===== src/rtl/data_mem_arbiter.sv =====
`default_nettype none
// ============================================================================
// Module   : data_mem_arbiter
// Purpose  : Two-port (A preferred, B starvation-bounded) sequencer for the
//            shared byte-addressed 16-bit data memory.
// Revision : 1.0 - initial release
// ============================================================================
module data_mem_arbiter #(
  parameter int MAX_WAIT = 4,
  parameter int ADDR_W   = 16,
  parameter int DATA_W   = 16
) (
  input  logic              clk,
  input  logic              reset_n,
  input  logic              req_a,
  input  logic              we_a,
  input  logic [1:0]        mode_a,
  input  logic [ADDR_W-1:0] addr_a,
  input  logic [DATA_W-1:0] wdata_a,
  input  logic              req_b,
  input  logic              we_b,
  input  logic [1:0]        mode_b,
  input  logic [ADDR_W-1:0] addr_b,
  input  logic [DATA_W-1:0] wdata_b,
  output logic              gnt_a,
  output logic              gnt_b,
  output logic              rvalid_a,
  output logic              rvalid_b,
  output logic [DATA_W-1:0] rdata_a,
  output logic [DATA_W-1:0] rdata_b,
  output logic              err,
  output logic              busy,
  output logic              mem_wr_en,
  output logic              mem_rd_en,
  output logic [1:0]        mem_mode,
  output logic [ADDR_W-1:0] mem_addr,
  output logic [DATA_W-1:0] mem_wdata,
  input  logic [DATA_W-1:0] mem_rdata
);

  localparam int c_WAIT_W = $clog2(MAX_WAIT + 1);
  localparam logic [c_WAIT_W-1:0] c_WAIT_MAX = c_WAIT_W'(MAX_WAIT);

  localparam logic [1:0] c_IDLE  = 2'd0;
  localparam logic [1:0] c_ISSUE = 2'd1;
  localparam logic [1:0] c_RESP  = 2'd2;
  localparam logic [1:0] c_DONE  = 2'd3;

  logic [1:0]          r_state;
  logic [c_WAIT_W-1:0] r_wait_cnt;
  logic                r_sel_b;
  logic                r_we;
  logic [1:0]          r_mode;
  logic [ADDR_W-1:0]   r_addr;
  logic [DATA_W-1:0]   r_wdata;
  logic [DATA_W-1:0]   r_rdata_a;
  logic [DATA_W-1:0]   r_rdata_b;

  logic                w_idle;
  logic                w_issue;
  logic                w_resp;
  logic                w_done;
  logic                w_gnt_a;
  logic                w_gnt_b;
  logic                w_mode_err;
  logic [DATA_W-1:0]   w_resp_data;

  assign w_idle     = (r_state == c_IDLE);
  assign w_issue    = (r_state == c_ISSUE);
  assign w_resp     = (r_state == c_RESP);
  assign w_done     = (r_state == c_DONE);
  assign w_mode_err = (r_mode == 2'b11);

  // B overrides A only once it has lost MAX_WAIT contested grants in a row
  assign w_gnt_b = w_idle && req_b && (!req_a || (r_wait_cnt == c_WAIT_MAX));
  assign w_gnt_a = w_idle && req_a && !w_gnt_b;

  assign w_resp_data = w_mode_err ? '0 : mem_rdata;

  always_ff @(posedge clk or negedge reset_n) begin
    if (!reset_n) begin
      r_state    <= c_IDLE;
      r_wait_cnt <= '0;
      r_sel_b    <= 1'b0;
      r_we       <= 1'b0;
      r_mode     <= 2'b00;
      r_addr     <= '0;
      r_wdata    <= '0;
      r_rdata_a  <= '0;
      r_rdata_b  <= '0;
    end else begin
      case (r_state)
        c_IDLE: begin
          if (w_gnt_b) begin
            r_sel_b    <= 1'b1;
            r_we       <= we_b;
            r_mode     <= mode_b;
            r_addr     <= addr_b;
            r_wdata    <= wdata_b;
            r_wait_cnt <= '0;
            r_state    <= c_ISSUE;
          end else if (w_gnt_a) begin
            r_sel_b    <= 1'b0;
            r_we       <= we_a;
            r_mode     <= mode_a;
            r_addr     <= addr_a;
            r_wdata    <= wdata_a;
            if (req_b && (r_wait_cnt != c_WAIT_MAX)) begin
              r_wait_cnt <= r_wait_cnt + 1'b1;
            end
            r_state    <= c_ISSUE;
          end
        end
        c_ISSUE: begin
          // Reserved mode always takes the read-response path to report err
          r_state <= (r_we && !w_mode_err) ? c_DONE : c_RESP;
        end
        c_RESP: begin
          if (r_sel_b) begin
            r_rdata_b <= w_resp_data;
          end else begin
            r_rdata_a <= w_resp_data;
          end
          r_state <= c_IDLE;
        end
        default: begin
          r_state <= c_IDLE;
        end
      endcase
    end
  end

  assign gnt_a    = w_gnt_a;
  assign gnt_b    = w_gnt_b;
  assign busy     = !w_idle;
  assign rvalid_a = (w_resp || w_done) && !r_sel_b;
  assign rvalid_b = (w_resp || w_done) && r_sel_b;
  assign err      = w_resp && w_mode_err;

  // Memory output is registered, so it is only valid during RESP; forward it then
  assign rdata_a  = (w_resp && !r_sel_b) ? w_resp_data : r_rdata_a;
  assign rdata_b  = (w_resp && r_sel_b)  ? w_resp_data : r_rdata_b;

  assign mem_wr_en = w_issue && r_we && !w_mode_err;
  assign mem_rd_en = w_issue && !r_we && !w_mode_err;
  assign mem_mode  = r_mode;
  assign mem_addr  = r_addr;
  assign mem_wdata = r_wdata;

endmodule
`default_nettype wire


===== config.mk =====
export PLATFORM = asap7
export DESIGN_NAME = data_mem_arbiter
export DESIGN_NICKNAME = d
export VERILOG_FILES = /design/src/rtl/data_mem_arbiter.sv
export SDC_FILE = /design/constraint.sdc
export NUM_CORES = 1
export LEC_CHECK = 0
export BUFFER_PORTS_ARGS = -buffer_cell BUFx2_ASAP7_75t_R
export CAP_MARGIN = 20
export CORE_MARGIN = 1
export CORE_UTILIZATION = 45
export CORNER = WC
export CTS_BUF_LIST = BUFx2_ASAP7_75t_R BUFx4_ASAP7_75t_R BUFx8_ASAP7_75t_R
export DETAILED_ROUTE_END_ITERATION = 8
export PLACE_DENSITY = 0.75
export SLEW_MARGIN = 20
export SYNTH_ARGS = -nofsm -noshare
export SYNTH_HDL_FRONTEND = slang
export SYNTH_SLANG_ARGS = --single-unit

===== constraint.sdc =====
# times in ps, capacitances in fF
create_clock -name clk -period 620 [get_ports clk]
set_input_delay 0 -clock clk [delete_from_list [all_inputs] [get_ports clk]]
set_output_delay 0 -clock clk [all_outputs]
set_load 3 [all_outputs]

===== asap7_excerpts/config.mk =====
# From asap7/config.mk (excerpt)
# The design's config.mk overrides what is set with ?=.
export DONT_USE_CELLS          = *x1p*_ASAP7* *xp*_ASAP7*
export DONT_USE_CELLS          += SDF* ICG*
export PLACE_DENSITY ?= 0.60
export MIN_ROUTING_LAYER       ?= M2
export MIN_CLK_ROUTING_LAYER   ?= M4
export MAX_ROUTING_LAYER       ?= M7

===== asap7_excerpts/tech.lef =====
# From asap7/lef/asap7_tech_1x_201209.lef (excerpt)
LAYER M1
  TYPE ROUTING ;
  DIRECTION VERTICAL ;
  PITCH 0.036 ;
  WIDTH 0.018 ;
END M1
LAYER M2
  TYPE ROUTING ;
  DIRECTION HORIZONTAL ;
  WIDTH 0.018 ;
  PITCH 0.045 0.036 ;
END M2
LAYER M3
  TYPE ROUTING ;
  DIRECTION VERTICAL ;
  PITCH 0.036 ;
  WIDTH 0.018 ;
END M3
LAYER M4
  TYPE ROUTING ;
  DIRECTION HORIZONTAL ;
  PITCH 0.048 ;
  WIDTH 0.024 ;
END M4
LAYER M5
  TYPE ROUTING ;
  DIRECTION VERTICAL ;
  PITCH 0.048 ;
  WIDTH 0.024 ;
END M5
LAYER M6
  TYPE ROUTING ;
  DIRECTION HORIZONTAL ;
  PITCH 0.064 ;
  WIDTH 0.032 ;
END M6
LAYER M7
  TYPE ROUTING ;
  DIRECTION VERTICAL ;
  PITCH 0.064 ;
  WIDTH 0.032 ;
  TYPE ROUTING ;
  DIRECTION VERTICAL ;
END M7
# From asap7/lef/asap7sc7p5t_28_R_1x_220121a.lef (excerpt)
SITE asap7sc7p5t
  CLASS CORE ;
  SIZE 0.054 BY 0.270 ;
END asap7sc7p5t

===== asap7_excerpts/setRC.tcl =====
# From asap7/setRC.tcl (excerpt)
# kohm/um and fF/um, for estimates until the routed wires are extracted.
set_layer_rc -layer M2 -resistance 4.62311E-02 -capacitance 1.84542E-01
set_layer_rc -layer M3 -resistance 3.63251E-02 -capacitance 1.53955E-01
set_layer_rc -layer M4 -resistance 2.03083E-02 -capacitance 1.89434E-01
set_layer_rc -layer M5 -resistance 1.93005E-02 -capacitance 1.71593E-01
set_layer_rc -layer M6 -resistance 1.18619E-02 -capacitance 1.76146E-01
set_layer_rc -layer M7 -resistance 1.25311E-02 -capacitance 1.47030E-01
set_wire_rc -signal -resistance 3.23151E-02 -capacitance 1.73323E-01
set_wire_rc -clock -resistance 5.13971E-02 -capacitance 1.44549E-01

===== asap7_excerpts/cells.lib =====
/* Parts of the Liberty data used for synthesis and timing (excerpt, values as in the source). It
   holds, for a selection of cell families, the type with the most total area after synthesis of run
   1. Some cells of the worst setup path after synthesis of run 1 are included. Some of that path's
   arcs have their delay table, with only the index points near the path's slews and loads. Where
   several tables fit an arc's edges, the slowest sets its delay; tables that set no delay on this
   path are left out. Units and nominal conditions, the same in each file, are given once.
   Everything else is left out. */
/* asap7/lib/NLDM/asap7sc7p5t_AO_RVT_SS_nldm_211120.lib.gz */
library (asap7sc7p5t_AO_RVT_SS_nldm_211120) {
  delay_model : table_lookup;
  capacitive_load_unit (1,ff);
  leakage_power_unit : "1pW";
  time_unit : "1ps";
  voltage_unit : "1V";
  nom_temperature : 100;
  nom_voltage : 0.63;
  operating_conditions (PVT_0P63V_100C) {
    process : 1;
    temperature : 100;
    voltage : 0.63;
  }
  cell (AOI21x1_ASAP7_75t_R) {
    area : 0.11664;
    leakage_power () {
      value : 1808.77;
    }
    pin (Y) {
      direction : output;
      function : "(!A1 * !B) + (!A2 * !B)";
    }
    pin (A1) {
      direction : input;
      capacitance : 1.02945;
      rise_capacitance : 1.02081;
      fall_capacitance : 1.02945;
    }
    pin (A2) {
      direction : input;
      capacitance : 0.885352;
      rise_capacitance : 0.885352;
      fall_capacitance : 0.883103;
    }
    pin (B) {
      direction : input;
      capacitance : 1.06635;
      rise_capacitance : 1.06635;
      fall_capacitance : 1.06424;
    }
  }
}
/* asap7/lib/NLDM/asap7sc7p5t_INVBUF_RVT_SS_nldm_220122.lib.gz */
library (asap7sc7p5t_INVBUF_RVT_SS_nldm_211120) {
  lu_table_template (delay_template_7x7_x1) {
    variable_1 : input_net_transition;
    variable_2 : total_output_net_capacitance;
  }
  cell (BUFx2_ASAP7_75t_R) {
    area : 0.0729;
    pin (Y) {
      direction : output;
      function : "A";
      timing () {
        related_pin : "A";
        timing_sense : positive_unate;
        timing_type : combinational;
        cell_fall (delay_template_7x7_x1) {
          index_1 ("10, 20");
          index_2 ("5.76, 11.52");
          values ( \
            "41.8852, 56.3616", \
            "45.5072, 60.0092" \
          );
        }
      }
    }
    pin (A) {
      direction : input;
      capacitance : 0.5065;
      rise_capacitance : 0.5065;
      fall_capacitance : 0.506375;
    }
  }
  cell (BUFx6f_ASAP7_75t_R) {
    area : 0.1458;
    leakage_power () {
      value : 5657.71;
    }
    pin (Y) {
      direction : output;
      function : "A";
      timing () {
        related_pin : "A";
        timing_sense : positive_unate;
        timing_type : combinational;
        cell_fall (delay_template_7x7_x1) {
          index_1 ("20, 40, 80");
          index_2 ("2.88, 5.76");
          values ( \
            "28.8082, 32.1925", \
            "35.6888, 39.0962", \
            "45.8207, 49.4843" \
          );
        }
      }
    }
    pin (A) {
      direction : input;
      capacitance : 1.11924;
      rise_capacitance : 1.11924;
      fall_capacitance : 1.11802;
    }
  }
}
/* asap7/lib/NLDM/asap7sc7p5t_OA_RVT_SS_nldm_211120.lib.gz */
library (asap7sc7p5t_OA_RVT_SS_nldm_211120) {
  lu_table_template (delay_template_7x7_x1) {
    variable_1 : input_net_transition;
    variable_2 : total_output_net_capacitance;
  }
  cell (OA211x2_ASAP7_75t_R) {
    area : 0.11664;
    pin (Y) {
      direction : output;
      function : "(A1 * B * C) + (A2 * B * C)";
      timing () {
        related_pin : "C";
        timing_sense : positive_unate;
        timing_type : combinational;
        when : "(A1 * A2 * B)";
        cell_fall (delay_template_7x7_x1) {
          index_1 ("10, 20, 40, 80, 160");
          index_2 ("1.44, 2.88");
          values ( \
            "56.8892, 63.1709", \
            "60.2558, 66.5479", \
            "67.6786, 73.9354", \
            "82.7357, 88.9136", \
            "109.168, 115.834" \
          );
        }
      }
    }
    pin (A1) {
      direction : input;
      capacitance : 0.452518;
      rise_capacitance : 0.450054;
      fall_capacitance : 0.452518;
    }
    pin (A2) {
      direction : input;
      capacitance : 0.481403;
      rise_capacitance : 0.481403;
      fall_capacitance : 0.480953;
    }
    pin (B) {
      direction : input;
      capacitance : 0.364942;
      rise_capacitance : 0.364942;
      fall_capacitance : 0.359935;
    }
    pin (C) {
      direction : input;
      capacitance : 0.375156;
      rise_capacitance : 0.375156;
      fall_capacitance : 0.368269;
    }
  }
  cell (OA22x2_ASAP7_75t_R) {
    area : 0.1458;
    leakage_power () {
      value : 2555.86;
    }
    pin (Y) {
      direction : output;
      function : "(A1 * B1) + (A1 * B2) + (A2 * B1) + (A2 * B2)";
      timing () {
        related_pin : "A2";
        timing_sense : positive_unate;
        timing_type : combinational;
        when : "(!A1 * B1 * !B2)";
        cell_fall (delay_template_7x7_x1) {
          index_1 ("20, 40");
          index_2 ("1.44, 2.88");
          values ( \
            "41.7035, 47.257", \
            "47.965, 53.4953" \
          );
        }
      }
    }
    pin (A1) {
      direction : input;
      capacitance : 0.505509;
      rise_capacitance : 0.501384;
      fall_capacitance : 0.505509;
    }
    pin (A2) {
      direction : input;
      capacitance : 0.543659;
      rise_capacitance : 0.543593;
      fall_capacitance : 0.543659;
    }
    pin (B1) {
      direction : input;
      capacitance : 0.46075;
      rise_capacitance : 0.46075;
      fall_capacitance : 0.460359;
    }
    pin (B2) {
      direction : input;
      capacitance : 0.51334;
      rise_capacitance : 0.51334;
      fall_capacitance : 0.508141;
    }
  }
}
/* asap7/lib/NLDM/asap7sc7p5t_SEQ_RVT_SS_nldm_220123.lib */
library (asap7sc7p5t_SEQ_RVT_SS_nldm_220123) {
  lu_table_template (delay_template_7x7) {
    variable_1 : input_net_transition;
    variable_2 : total_output_net_capacitance;
  }
  cell (DFFASRHQNx1_ASAP7_75t_R) {
    area : 0.37908;
    leakage_power () {
      value : 4004.39;
    }
    pin (QN) {
      direction : output;
      function : "IQN";
      timing () {
        related_pin : "CLK";
        timing_sense : non_unate;
        timing_type : rising_edge;
        cell_fall (delay_template_7x7) {
          index_1 ("5, 10");
          index_2 ("2.88, 5.76");
          values ( \
            "103.894, 124.444", \
            "105.75, 126.286" \
          );
        }
      }
    }
    pin (CLK) {
      direction : input;
      capacitance : 0.433982;
      rise_capacitance : 0.433982;
      fall_capacitance : 0.433396;
    }
    pin (D) {
      direction : input;
      capacitance : 0.527811;
      rise_capacitance : 0.527811;
      fall_capacitance : 0.521693;
    }
    pin (RESETN) {
      direction : input;
      capacitance : 0.704025;
      rise_capacitance : 0.704025;
      fall_capacitance : 0.701066;
    }
    pin (SETN) {
      direction : input;
      capacitance : 1.02641;
      rise_capacitance : 1.02641;
      fall_capacitance : 1.0259;
    }
    ff (IQN,IQNN) {
      clear : "!SETN";
      clocked_on : "CLK";
      next_state : "!D";
      preset : "!RESETN";
    }
  }
}
/* asap7/lib/NLDM/asap7sc7p5t_SIMPLE_RVT_SS_nldm_211120.lib.gz */
library (asap7sc7p5t_SIMPLE_RVT_SS_nldm_211120) {
  cell (OR2x2_ASAP7_75t_R) {
    area : 0.08748;
    leakage_power () {
      value : 1874.86;
    }
    pin (Y) {
      direction : output;
      function : "(A) + (B)";
    }
    pin (A) {
      direction : input;
      capacitance : 0.473034;
      rise_capacitance : 0.464643;
      fall_capacitance : 0.473034;
    }
    pin (B) {
      direction : input;
      capacitance : 0.486821;
      rise_capacitance : 0.486821;
      fall_capacitance : 0.485815;
    }
  }
}

## Word-level counts from Yosys, hierarchy flattened

Cells that the tools add are included.

- $add $sub $neg: 1
- Equal/unequal tests: 7
- Mux-type cells: 20
- Bitwise gates (word level): 1
- Reduce and logical (&&, ||, !) cells: 30

Operators by type and width:

| operator | number |
|---|---|
| 16-bit two-way mux | 7 |
| 1-bit logical AND | 15 |
| 3-bit two-way mux | 3 |
| 2-bit two-way mux | 4 |
| 2-bit == test (second input constant) | 3 |
| 1-bit zero test | 6 |
| 2-bit AND reduction | 3 |
| 1-bit two-way mux | 5 |
| 2-bit one-hot mux with 2 select lines | 1 |
| 2-bit nonzero test | 2 |
| 3-bit by 1-bit adder with 3-bit output (second input constant) | 1 |
| 3-bit == test (second input constant) | 1 |
| 3-bit by 2-bit inequality test with 1-bit output (second input constant) | 1 |
| 3-bit inequality test (second input constant) | 1 |
| 3-bit AND reduction | 1 |
| 2-bit by 1-bit == test with 1-bit output (second input constant) | 1 |
| 2-bit zero test | 1 |
| 1-bit logical OR | 2 |
| 1-bit NOT | 1 |

- Register bits after elaboration: 73
- Input port bits: 90
- Output and inout bits: 74

## Logic depth before layout (Yosys ltp)

Gate-level depths: netlist of run 1.

- Depth in word-level cells: 8
- Gate-level depth with buffers: 8
- Depth with buffers taken out: 4

## Least setup slack after synthesis of run 1

No wires, ideal clock.

- Path type: reg2reg
- Start point: register r_state[0]
- End point: register r_addr[10], in the netlist mem_addr[10]
- Library setup time: 10.6 ps
- Data arrival time: 405.5 ps
- Setup slack: 203.9 ps
- Cell stages (with the launch flop): 7
- Buffers on the path: 3
- Period minus slack after synthesis: 416.1 ps
- Path through: DFFASRHQNx1 OA211x2 BUFx6f BUFx2 OA22x2 OA211x2 BUFx6f

- Word-level cells in the longest chain between the ends: 7
- Elaborated cells on any way between the ends: 9
- Those cells by class: mux: 1; reduce/logical: 8

RTL lines:

| element | line | text |
|---|---|---|
| start, declared | 49 | `logic [1:0] r_state;` |
| start signal, assigned | 82 | `r_state <= c_IDLE;` |
| start signal, assigned | 101 | `r_state <= c_ISSUE;` |
| start signal, assigned | 111 | `r_state <= c_ISSUE;` |
| 2-bit zero test (*) | 68, 92 |  |
| 1-bit logical AND (2 in series) | 75 | `assign w_gnt_b = w_idle && req_b && (!req_a \|\| (r_wait_cnt == c_WAIT_MAX));` |
| 1-bit zero test | 76 | `assign w_gnt_a = w_idle && req_a && !w_gnt_b;` |
| 1-bit logical AND | 76 |  |
| 2-bit nonzero test (no source line) | n/a |  |
| 2-bit AND reduction (no source line) | n/a |  |
| end signal, assigned | 98 | `r_addr <= addr_b;` |
| end signal, assigned | 106 | `r_addr <= addr_a;` |
| end, declared | 54 | `logic [ADDR_W-1:0] r_addr;` |

Mark *: on every way between the ends. The rest lies on a longest branch, timed or not.
A chain may end at the register's enable or synchronous reset.

## Worst setup path after layout of run 1

- Start point: register r_state[0]
- End point: output port rdata_a[11]

- Word-level cells in the longest chain between the ends: 3

RTL lines:

| element | line | text |
|---|---|---|
| 2-bit == test | 70 | `assign w_resp = (r_state == c_RESP);` |
| 1-bit logical AND | 141 | `assign rdata_a = (w_resp && !r_sel_b) ? w_resp_data : r_rdata_a;` |
| 16-bit two-way mux | 141 |  |
| end, declared | 29 | `output logic [DATA_W-1:0] rdata_a,` |

Every way passes these cells.

## Use of the excerpt's cells after synthesis of run 1

Cells by type:

| library cell | number | area of all instances (um^2) |
|---|---|---|
| DFFASRHQNx1 | 73 | 27.673 |
| BUFx6f | 35 | 5.103 |
| OA22x2 | 35 | 5.103 |
| OA211x2 | 36 | 4.199 |
| AOI21x1 | 32 | 3.732 |
| OR2x2 | 37 | 3.237 |
| BUFx2 | 22 | 1.604 |
| types not in the excerpt (17) | 128 | 8.850 |
| all cells | 398 | 59.501 |

## Worst setup path after synthesis of run 1, arc by arc

No wires, ideal clock.

- Path type: reg2reg
- Clock arrival at the launching flip-flop: 0.0 ps

Arc by arc:

| library cell | pins | transitions | input slew (ps) | load (fF) | cell delay (ps) |
|---|---|---|---|---|---|
| DFFASRHQNx1 | CLK->QN | rise->fall | 0.0 | 5.37 | 119.8 |
| OA211x2 | C->Y | fall->fall | 83.4 | 1.12 | 82.5 |
| BUFx6f | A->Y | fall->fall | 23.4 | 5.32 | 32.9 |
| BUFx2 | A->Y | fall->fall | 16.4 | 5.76 | 44.2 |
| OA22x2 | A2->Y | fall->fall | 35.5 | 0.37 | 42.4 |
| OA211x2 | C->Y | fall->fall | 13.5 | 1.12 | 56.7 |
| BUFx6f | A->Y | fall->fall | 22.9 | 0.52 | 27.0 |

- Data arrival time: 405.5 ps
- Required time: 609.4 ps
- Setup slack: 203.9 ps

==> impl_summary.txt, run 1 <==
----------------------------------------------------
[Synth]
  Yosys cell types ... 24
  Syn avg cell area ... 0.150 µm²
  Register bit count reported by yosys ... 73
  Number of instances in the synthesized netlist ... 398
  Warnings, synthesis ... 1
  Portion of the post-synthesis area used by sequential elements ... 0.465
  Post-Synthesis Cell Area ... 59.5 µm²

[Layout]
  Share of layout cells above drive strength 1 ... 0.611
  Inserted Diodes ... 0
  Post-layout utilization of the core ... 0.647
  Area grow syn2layout ... 41.2%
  Multi-input logic area ... 22.1 µm²
  # nets final ... 841
  Count of fill cells added during filler insertion ... 626
  Post-layout instance area ... 84.0 µm²
  Area of all sequential standard cells ... 27.7 µm²

[Clock network]
  Deepest level of the CTS H-tree ... 3
  Num CTS Buffers ... 9
  Post-CTS setup-driven buffer insertion count ... 0
  Clock Root Buffer ... BUFx4_ASAP7_75t_R
  Clock-pin transition on the worst setup and hold timing paths ... 35 ps
  TritonCTS clock tree ... built
  Insertion delay to the later sink of the worst-skew pair ... 91 ps
  Maximum buffer depth of the clock tree ... 2
  CTS sink count ... 73

[Routing]
  Routed length on M3 ... 727 µm
  Number of vias in the routed layout ... 5155
  Number of detailed-routing iterations run before antenna repair ... 2
  Routed Antenna Nets ... 0
  Total DRC errors in the routed layout ... 0
  Total length of routed M4 wires ... 208 µm
  Via density per instance ... 6.14
  Final wirelength ... 1520 µm
  Wire length on M2 ... 522 µm
  Iteration-0 DRC count of the detailed router ... 120
  Average routed wire per standard cell ... 1.81 µm

[Global route]
  Number of global-route vias before repair ... 4940
  Routing layer with the top usage in global route ... M2
  M4 track demand over resource in global routing ... 0.0492
  Wire length of the first global-routing pass ... 2390 µm
  M2 Usage GRT ... 0.214
  Remaining global-route overflow ... 0
  Fraction of M3 tracks used by global routing ... 0.206
  Total global routing track utilization ... 0.102
  Pin count of the biggest net entering global routing ... 48

[STA]
  Slew at the pin with the worst max-slew slack ... 233 ps
  Fmax ... 1760 MHz
  Crit path time final ... 567 ps
  Normalized max-slew margin ... 0.273
  Period utilization ... 0.914
  Total Negative Setup Slacks ... 0 ps
  Setup repair after global routing missed its margin ... false
  Largest clock skew in the final design ... 5.09 ps
  Final setup violating endpoints ... 0
  Hold violation count in the final report ... 0
  Count of final max-slew check failures ... 0

[Outcome]
  Outcome ... completed

[Die]
  DIE WIDTH ... 13.5 µm
  Floorplan row count ... 42
  Area enclosed by the die boundary ... 182 µm²
  Initial cell density of the core ... 0.458
  Std-Cell Core Area ... 130 µm²
  Die height ... 13.5 µm
  Boundary pin count ... 164

[Critical path]
  Slowest-stage cell, CP ... DFFASRHQNx1_ASAP7_75t_R
  Critical Path Sink Type ... output pin
  Kind of cell adding the most delay to the critical path ... buffers and inverters
  Crit-path max cell delay ... 137 ps
  Critical path data required time ... 620 ps
  Critical Path Start Type ... flop
  CP cell instances ... INVx1, OR3x1, BUFx3, AOI21x1, BUFx2, AOI21x1, BUFx2
  Worst setup path class ... flop to output pin
  Buffers plus inverters on the worst setup path ... 4
  Worst endpoint data arrival time ... 567 ps
  Highest net fanout along the worst path ... 32
  Reg2reg start ... r_state[0]$_DFFE_PN0P_
  Start point of the critical path ... r_state[0]$_DFFE_PN0P_

[Placed design]
  Instance area at placement ... 70.3 µm²
  DP Wirelength ... 996 µm
  Number of port buffers ... 163
  Final Wtd Congestion ... 0.557

[Hold path]
  Classification of the worst-slack hold path ... input pin to flop
  Min-Delay Startpoint ... req_a

[Power]
  Static leakage power ... 826 nW
  Peak supply drop ... 3.05 mV
  Power per Cell Area ... 8730 nW/µm²

[Run]
  Max capacitance violation total ... 0

----------------------------------------------------
## synthesized netlist by cell type
cell / number / area [µm²]
NOR2x1_ASAP7_75t_R: 2 / 0.175
OR2x2_ASAP7_75t_R: 37 / 3.24
AOI21x1_ASAP7_75t_R: 32 / 3.73
BUFx2_ASAP7_75t_R: 22 / 1.60
OAI21x1_ASAP7_75t_R: 2 / 0.233
AO21x1_ASAP7_75t_R: 21 / 1.84
OR3x2_ASAP7_75t_R: 1 / 0.102
AND3x1_ASAP7_75t_R: 22 / 1.92
NAND2x2_ASAP7_75t_R: 1 / 0.146
BUFx3_ASAP7_75t_R: 1 / 0.0875
TIEHIx1_ASAP7_75t_R: 1 / 0.0437
INVx1_ASAP7_75t_R: 61 / 2.67
DFFASRHQNx1_ASAP7_75t_R: 73 / 27.7
AND4x1_ASAP7_75t_R: 3 / 0.306
BUFx6f_ASAP7_75t_R: 35 / 5.10
AO22x1_ASAP7_75t_R: 1 / 0.131
NAND2x1_ASAP7_75t_R: 1 / 0.0875
BUFx4f_ASAP7_75t_R: 2 / 0.233
XOR2x2_ASAP7_75t_R: 1 / 0.160
OR3x1_ASAP7_75t_R: 4 / 0.350
AND2x2_ASAP7_75t_R: 3 / 0.262
OA211x2_ASAP7_75t_R: 36 / 4.20
OA21x2_ASAP7_75t_R: 1 / 0.102
OA22x2_ASAP7_75t_R: 35 / 5.10
## placed cells by master (no fill, tap or decap), types with 3 or more instances in the layout
master,instances
BUFx2_ASAP7_75t_R,326
DFFASRHQNx1_ASAP7_75t_R,73
TIEHIx1_ASAP7_75t_R,73
INVx1_ASAP7_75t_R,61
OR2x2_ASAP7_75t_R,37
OA211x2_ASAP7_75t_R,36
OA22x2_ASAP7_75t_R,35
AOI21x1_ASAP7_75t_R,32
AND3x1_ASAP7_75t_R,22
AO21x1_ASAP7_75t_R,20
BUFx4_ASAP7_75t_R,9
OR3x1_ASAP7_75t_R,4
AND2x2_ASAP7_75t_R,3
AND4x1_ASAP7_75t_R,3
BUFx8_ASAP7_75t_R,3
INVx4_ASAP7_75t_R,3
## report_power, final
group	internal, W	leakage [nW]	switching, W
clock	0.0000323	27.3	0.0000386
combinational	0.000220	619	0.000223
sequential	0.000195	179	0.0000242
total	0.000446	826	0.000286
## registers in the layout (all words and copies together) (netlist names)
name,cells
mem_addr,16
mem_mode,2
mem_wdata,16
r_rdata_a,16
r_rdata_b,16
r_sel_b,1
r_state,2
r_wait_cnt,3
r_we,1
## what timing repair did
action,in CTS,in global routing
hold buffers,136,25
hold endpoints to repair,117,10
endpoints found under the setup margin,0,0
## worst register-to-register path, stage delays in order (launching register included)
cell	delay, ps
DFFASRHQNx1_ASAP7_75t_R	132
AND3x1_ASAP7_75t_R	64
OAI21x1_ASAP7_75t_R	30
BUFx4f_ASAP7_75t_R	44
BUFx4f_ASAP7_75t_R	43
BUFx2_ASAP7_75t_R	58
OR2x2_ASAP7_75t_R	47
OA211x2_ASAP7_75t_R	53
BUFx2_ASAP7_75t_R	32
## layout make-up
type / instances / area share
clock buffer: 12 / 0.0160
clock inverter: 4 / 0.00382
inverter: 61 / 0.0318
multi-input combinational: 203 / 0.263
sequential: 73 / 0.329
tap: 84 / 0.0292
tie: 73 / 0.0380
timing repair buffer: 330 / 0.289
## through the flow
stage	total power (W)	worst slack, ps	cells	hold WS, ps
after floorplan	0.000594	204	470	-28.2
after global placement	0.000601	153	661	41.3
after detailed placement	0.000606	148	661	42.2
after CTS	0.000719	68.0	813	-47.9
after global routing	0.000760	34.0	840	0.347
final	0.000733	53.4	840	4.61
## kinds of logic after synthesis
group                  count (synthesis)  share of synthesized area
XOR/XNOR                               1                    0.00270
buffers and inverters                121                      0.163
flip-flops                            73                      0.465
AO/OA/AOI/OAI                        128                      0.258
other                                  1                   0.000735
AND/OR/NAND/NOR                       74                      0.111
## routing by layer
metal,part of all wire,up-vias
M7,0,-
M6,0,0
M5,0.043,0
M4,0.14,79
M3,0.48,412
M2,0.34,2723
M1,-,1941
## final timing paths
check | end | slack [ps] | cells after the start
worst max-delay path | rdata_a[11] | 53 | 7
worst min-delay path | r_wait_cnt[1]$_DFFE_PN0P_ | 5 | 4
worst max register to register | mem_addr[11]$_DFFE_PN0P_ | 114 | 8
worst min register to register | r_rdata_a[0]$_DFFE_PN0P_ | 79 | 1
max in group asynchronous | r_rdata_b[9]$_DFFE_PN0P_ | 535 | 5
min in group asynchronous | r_rdata_a[8]$_DFFE_PN0P_ | 16 | 5
Note: power is estimated with default switching activity, not from simulation.
==> run 2: changes to the inputs <==
--- a/config.mk
+++ b/config.mk
@@ -11,6 +11,7 @@
 export CORE_UTILIZATION = 45
 export CORNER = WC
 export CTS_BUF_LIST = BUFx2_ASAP7_75t_R BUFx4_ASAP7_75t_R BUFx8_ASAP7_75t_R
+export CTS_CLUSTER_DIAMETER = 25
 export DETAILED_ROUTE_END_ITERATION = 8
 export PLACE_DENSITY = 0.75
 export SLEW_MARGIN = 20
==> constraint.sdc (replaced) <==
# times in ps, capacitances in fF
create_clock -name clk -period 540 [get_ports clk]
set_input_delay 0 -clock clk [delete_from_list [all_inputs] [get_ports clk]]
set_output_delay 0 -clock clk [all_outputs]
set_load 3 [all_outputs]
==> run 2 against run 1 <==
Net effect: sequential power rose by 15%; register-to-register slack got worse by 60 ps; via count rose by 0.70%; core utilization rose by 0.19 points; hold slack improved by 4.7 ps; clock skew rose by 0.52 ps; total power rose by 14%; clock power rose by 9.7%; combinational power rose by 15%; final cell count rose by 0.24%; largest cell class unchanged.
==> impl_summary.txt, run 2 (synthesis gave the netlist of run 1 again) <==
----------------------------------------------------
[Routing]
  Total DRC errors in the routed layout ... 0 (unchanged)
  Routed Antenna Nets ... 0 (unchanged)
  Iteration-0 DRC count of the detailed router ... 95 (-21%)
  Number of detailed-routing iterations run before antenna repair ... 3 (+1)
  Number of vias in the routed layout ... 5191 (+0.70%)
  Via density per instance ... 6.17 (+0.46%)
  Final wirelength ... 1560 µm (+2.2%)
  Average routed wire per standard cell ... 1.85 µm (+2.0%)

[Critical path]
  Critical Path Start Type ... flop
  Buffers plus inverters on the worst setup path ... 3 (-1)
  Highest net fanout along the worst path ... 32 (unchanged)
  Crit-path max cell delay ... 143 ps (+7 ps)
  Kind of cell adding the most delay to the critical path ... buffers and inverters
  Worst endpoint data arrival time ... 504 ps (-62 ps)
  Critical Path Sink Type ... output pin
  CP cell instances ... OR3x1, BUFx5, AOI21x1, BUFx2, AOI21x1, BUFx2
  Worst setup path class ... flop to output pin
  Critical path data required time ... 540 ps (-80 ps)
  Slowest-stage cell, CP ... DFFASRHQNx1_ASAP7_75t_R

[Layout]
  Area of all sequential standard cells ... 27.7 µm² (unchanged)
  Inserted Diodes ... 0 (unchanged)
  Multi-input logic area ... 22.2 µm² (+0.46%)
  Area grow syn2layout ... 41.6%
  # nets final ... 844 (+0.36%)
  Count of non-filler cells in the finished layout ... 842 (+0.24%)
  Most frequent cells in the layout ... BUFx2_ASAP7_75t_R, DFFASRHQNx1_ASAP7_75t_R, TIEHIx1_ASAP7_75t_R
  Share of layout cells above drive strength 1 ... 0.612 (+0.00103)
  Leading cell type in the layout, fill and taps excluded ... BUFx2_ASAP7_75t_R
  Count of fill cells added during filler insertion ... 628 (+0.32%)

[STA]
  Normalized max-slew margin ... 0.258 (-0.0149)
  Hold violation count in the final report ... 0 (unchanged)
  Count of final max-slew check failures ... 0 (unchanged)
  Setup repair after global routing missed its margin ... false
  Smallest hold slack ... 9.35 ps (+4.74 ps)
  Final setup violating endpoints ... 0 (unchanged)
  Largest clock skew in the final design ... 5.61 ps (+0.520 ps)
  Total Negative Setup Slacks ... 0 ps (unchanged)
  Slew at the pin with the worst max-slew slack ... 237 ps (+4.77 ps)
  Crit path time final ... 504 ps
  Final setup slack of the worst path ... 35.6 ps (-17.7 ps)
  Fmax ... 1980 MHz
  Period utilization ... 0.934

[Clock network]
  CTS sink count ... 73 (unchanged)
  Maximum buffer depth of the clock tree ... 2 (unchanged)
  Clock-pin transition on the worst setup and hold timing paths ... 34 ps (about the same)
  TritonCTS clock tree ... built
  Num CTS Buffers ... 9 (unchanged)
  Deepest level of the CTS H-tree ... 3 (unchanged)
  Insertion delay to the later sink of the worst-skew pair ... 90 ps (about the same)
  Clock Root Buffer ... BUFx4_ASAP7_75t_R

[Outcome]
  Outcome ... completed

[Global route]
  Pin count of the biggest net entering global routing ... 40 (-17%)
  Number of global-route vias before repair ... 5153 (+4.3%)
  Remaining global-route overflow ... 0 (unchanged)
  Total global routing track utilization ... 0.103 (+0.000240)
  Wire length of the first global-routing pass ... 2370 µm (-0.75%)

[Die]
  Floorplan row count ... 42 (unchanged)
  Boundary pin count ... 164 (unchanged)
  DIE WIDTH ... 13.5 µm (unchanged)
  Initial cell density of the core ... 0.458 (unchanged)
  Die height ... 13.5 µm (unchanged)
  Area enclosed by the die boundary ... 182 µm² (unchanged)
  Std-Cell Core Area ... 130 µm² (unchanged)

[Placed design]
  DP Wirelength ... 990 µm (-0.57%)
  Placed Instances ... 660 (-0.15%)
  Final Wtd Congestion ... 0.573 (+2.8%)
  Placement Setup Slack ... 97.2 ps (-50.9 ps)
  Number of port buffers ... 163 (unchanged)

[Power]
  Peak supply drop ... 3.47 mV (+14%)
  Static leakage power ... 831 nW (+0.60%)
  Power per Cell Area ... 9940 nW/µm² (+14%)
  Total chip power ... 0.000838 W (+14%)

[Hold path]
  Classification of the worst-slack hold path ... input pin to flop

[Run]
  Max capacitance violation total ... 0 (unchanged)

----------------------------------------------------
[run 2: through the flow]
step	area, µm²	util
after detailed placement	70.3	0.541
after floorplan	62.7	-
after global placement	70.3	0.541
after CTS	81.9	0.631
after global routing	84.3	0.649
final	84.3	0.649
[run 2: area by class of cell]
type | count | share of cell area
Multi-Input combinational cell | 204 | 0.263
Tie cell | 73 | 0.0379
Sequential cell | 73 | 0.328
Clock inverter | 3 | 0.00225
Clock buffer | 12 | 0.0159
Timing Repair Buffer | 332 | 0.291
Tap cell | 84 | 0.0291
Inverter | 61 | 0.0317
[run 2: power by group]
part,switching [W],internal (W)
combinational,0.000255,0.000252
clock,0.0000420,0.0000359
sequential,0.0000287,0.000223
total,0.000326,0.000511
[run 2: final timing paths]
check,startpoint,endpoint,slack (ps),cells after the start
setup reg to reg,r_state[0]$_DFFE_PN0P_,mem_addr[14]$_DFFE_PN0P_,53,6
min in group asynchronous,reset_n,r_rdata_b[10]$_DFFE_PN0P_,22,6
setup / recovery,r_state[1]$_DFFE_PN0P_,rdata_a[13],36,6
max in group asynchronous,reset_n,mem_addr[15]$_DFFE_PN0P_,398,8
hold reg to reg,r_rdata_a[15]$_DFFE_PN0P_,r_rdata_a[15]$_DFFE_PN0P_,79,1
hold / removal,req_a,r_wait_cnt[1]$_DFFE_PN0P_,9,4
[run 2: what timing repair did]
action,4_1_cts,5_1_grt
endpoints found under the setup margin,0,34
resized for setup,0,1
setup buffers,0,2
hold buffers,138,24
endpoints found under the hold margin,104,12
[run 2: per-layer routing]
layer,track usage,routed length (µm)
M7,0,0
M6,0,0
M5,0.0392,71
M4,0.0510,217
M3,0.207,745
M2,0.208,522
[run 2: worst reg2reg max path: stages (launching register included)]
cell and delay (ps):
DFFASRHQNx1_ASAP7_75t_R 115, BUFx2_ASAP7_75t_R 53, NAND2x2_ASAP7_75t_R 23, OR2x2_ASAP7_75t_R 48, AO21x1_ASAP7_75t_R 114, OA211x2_ASAP7_75t_R 77
BUFx2_ASAP7_75t_R 29
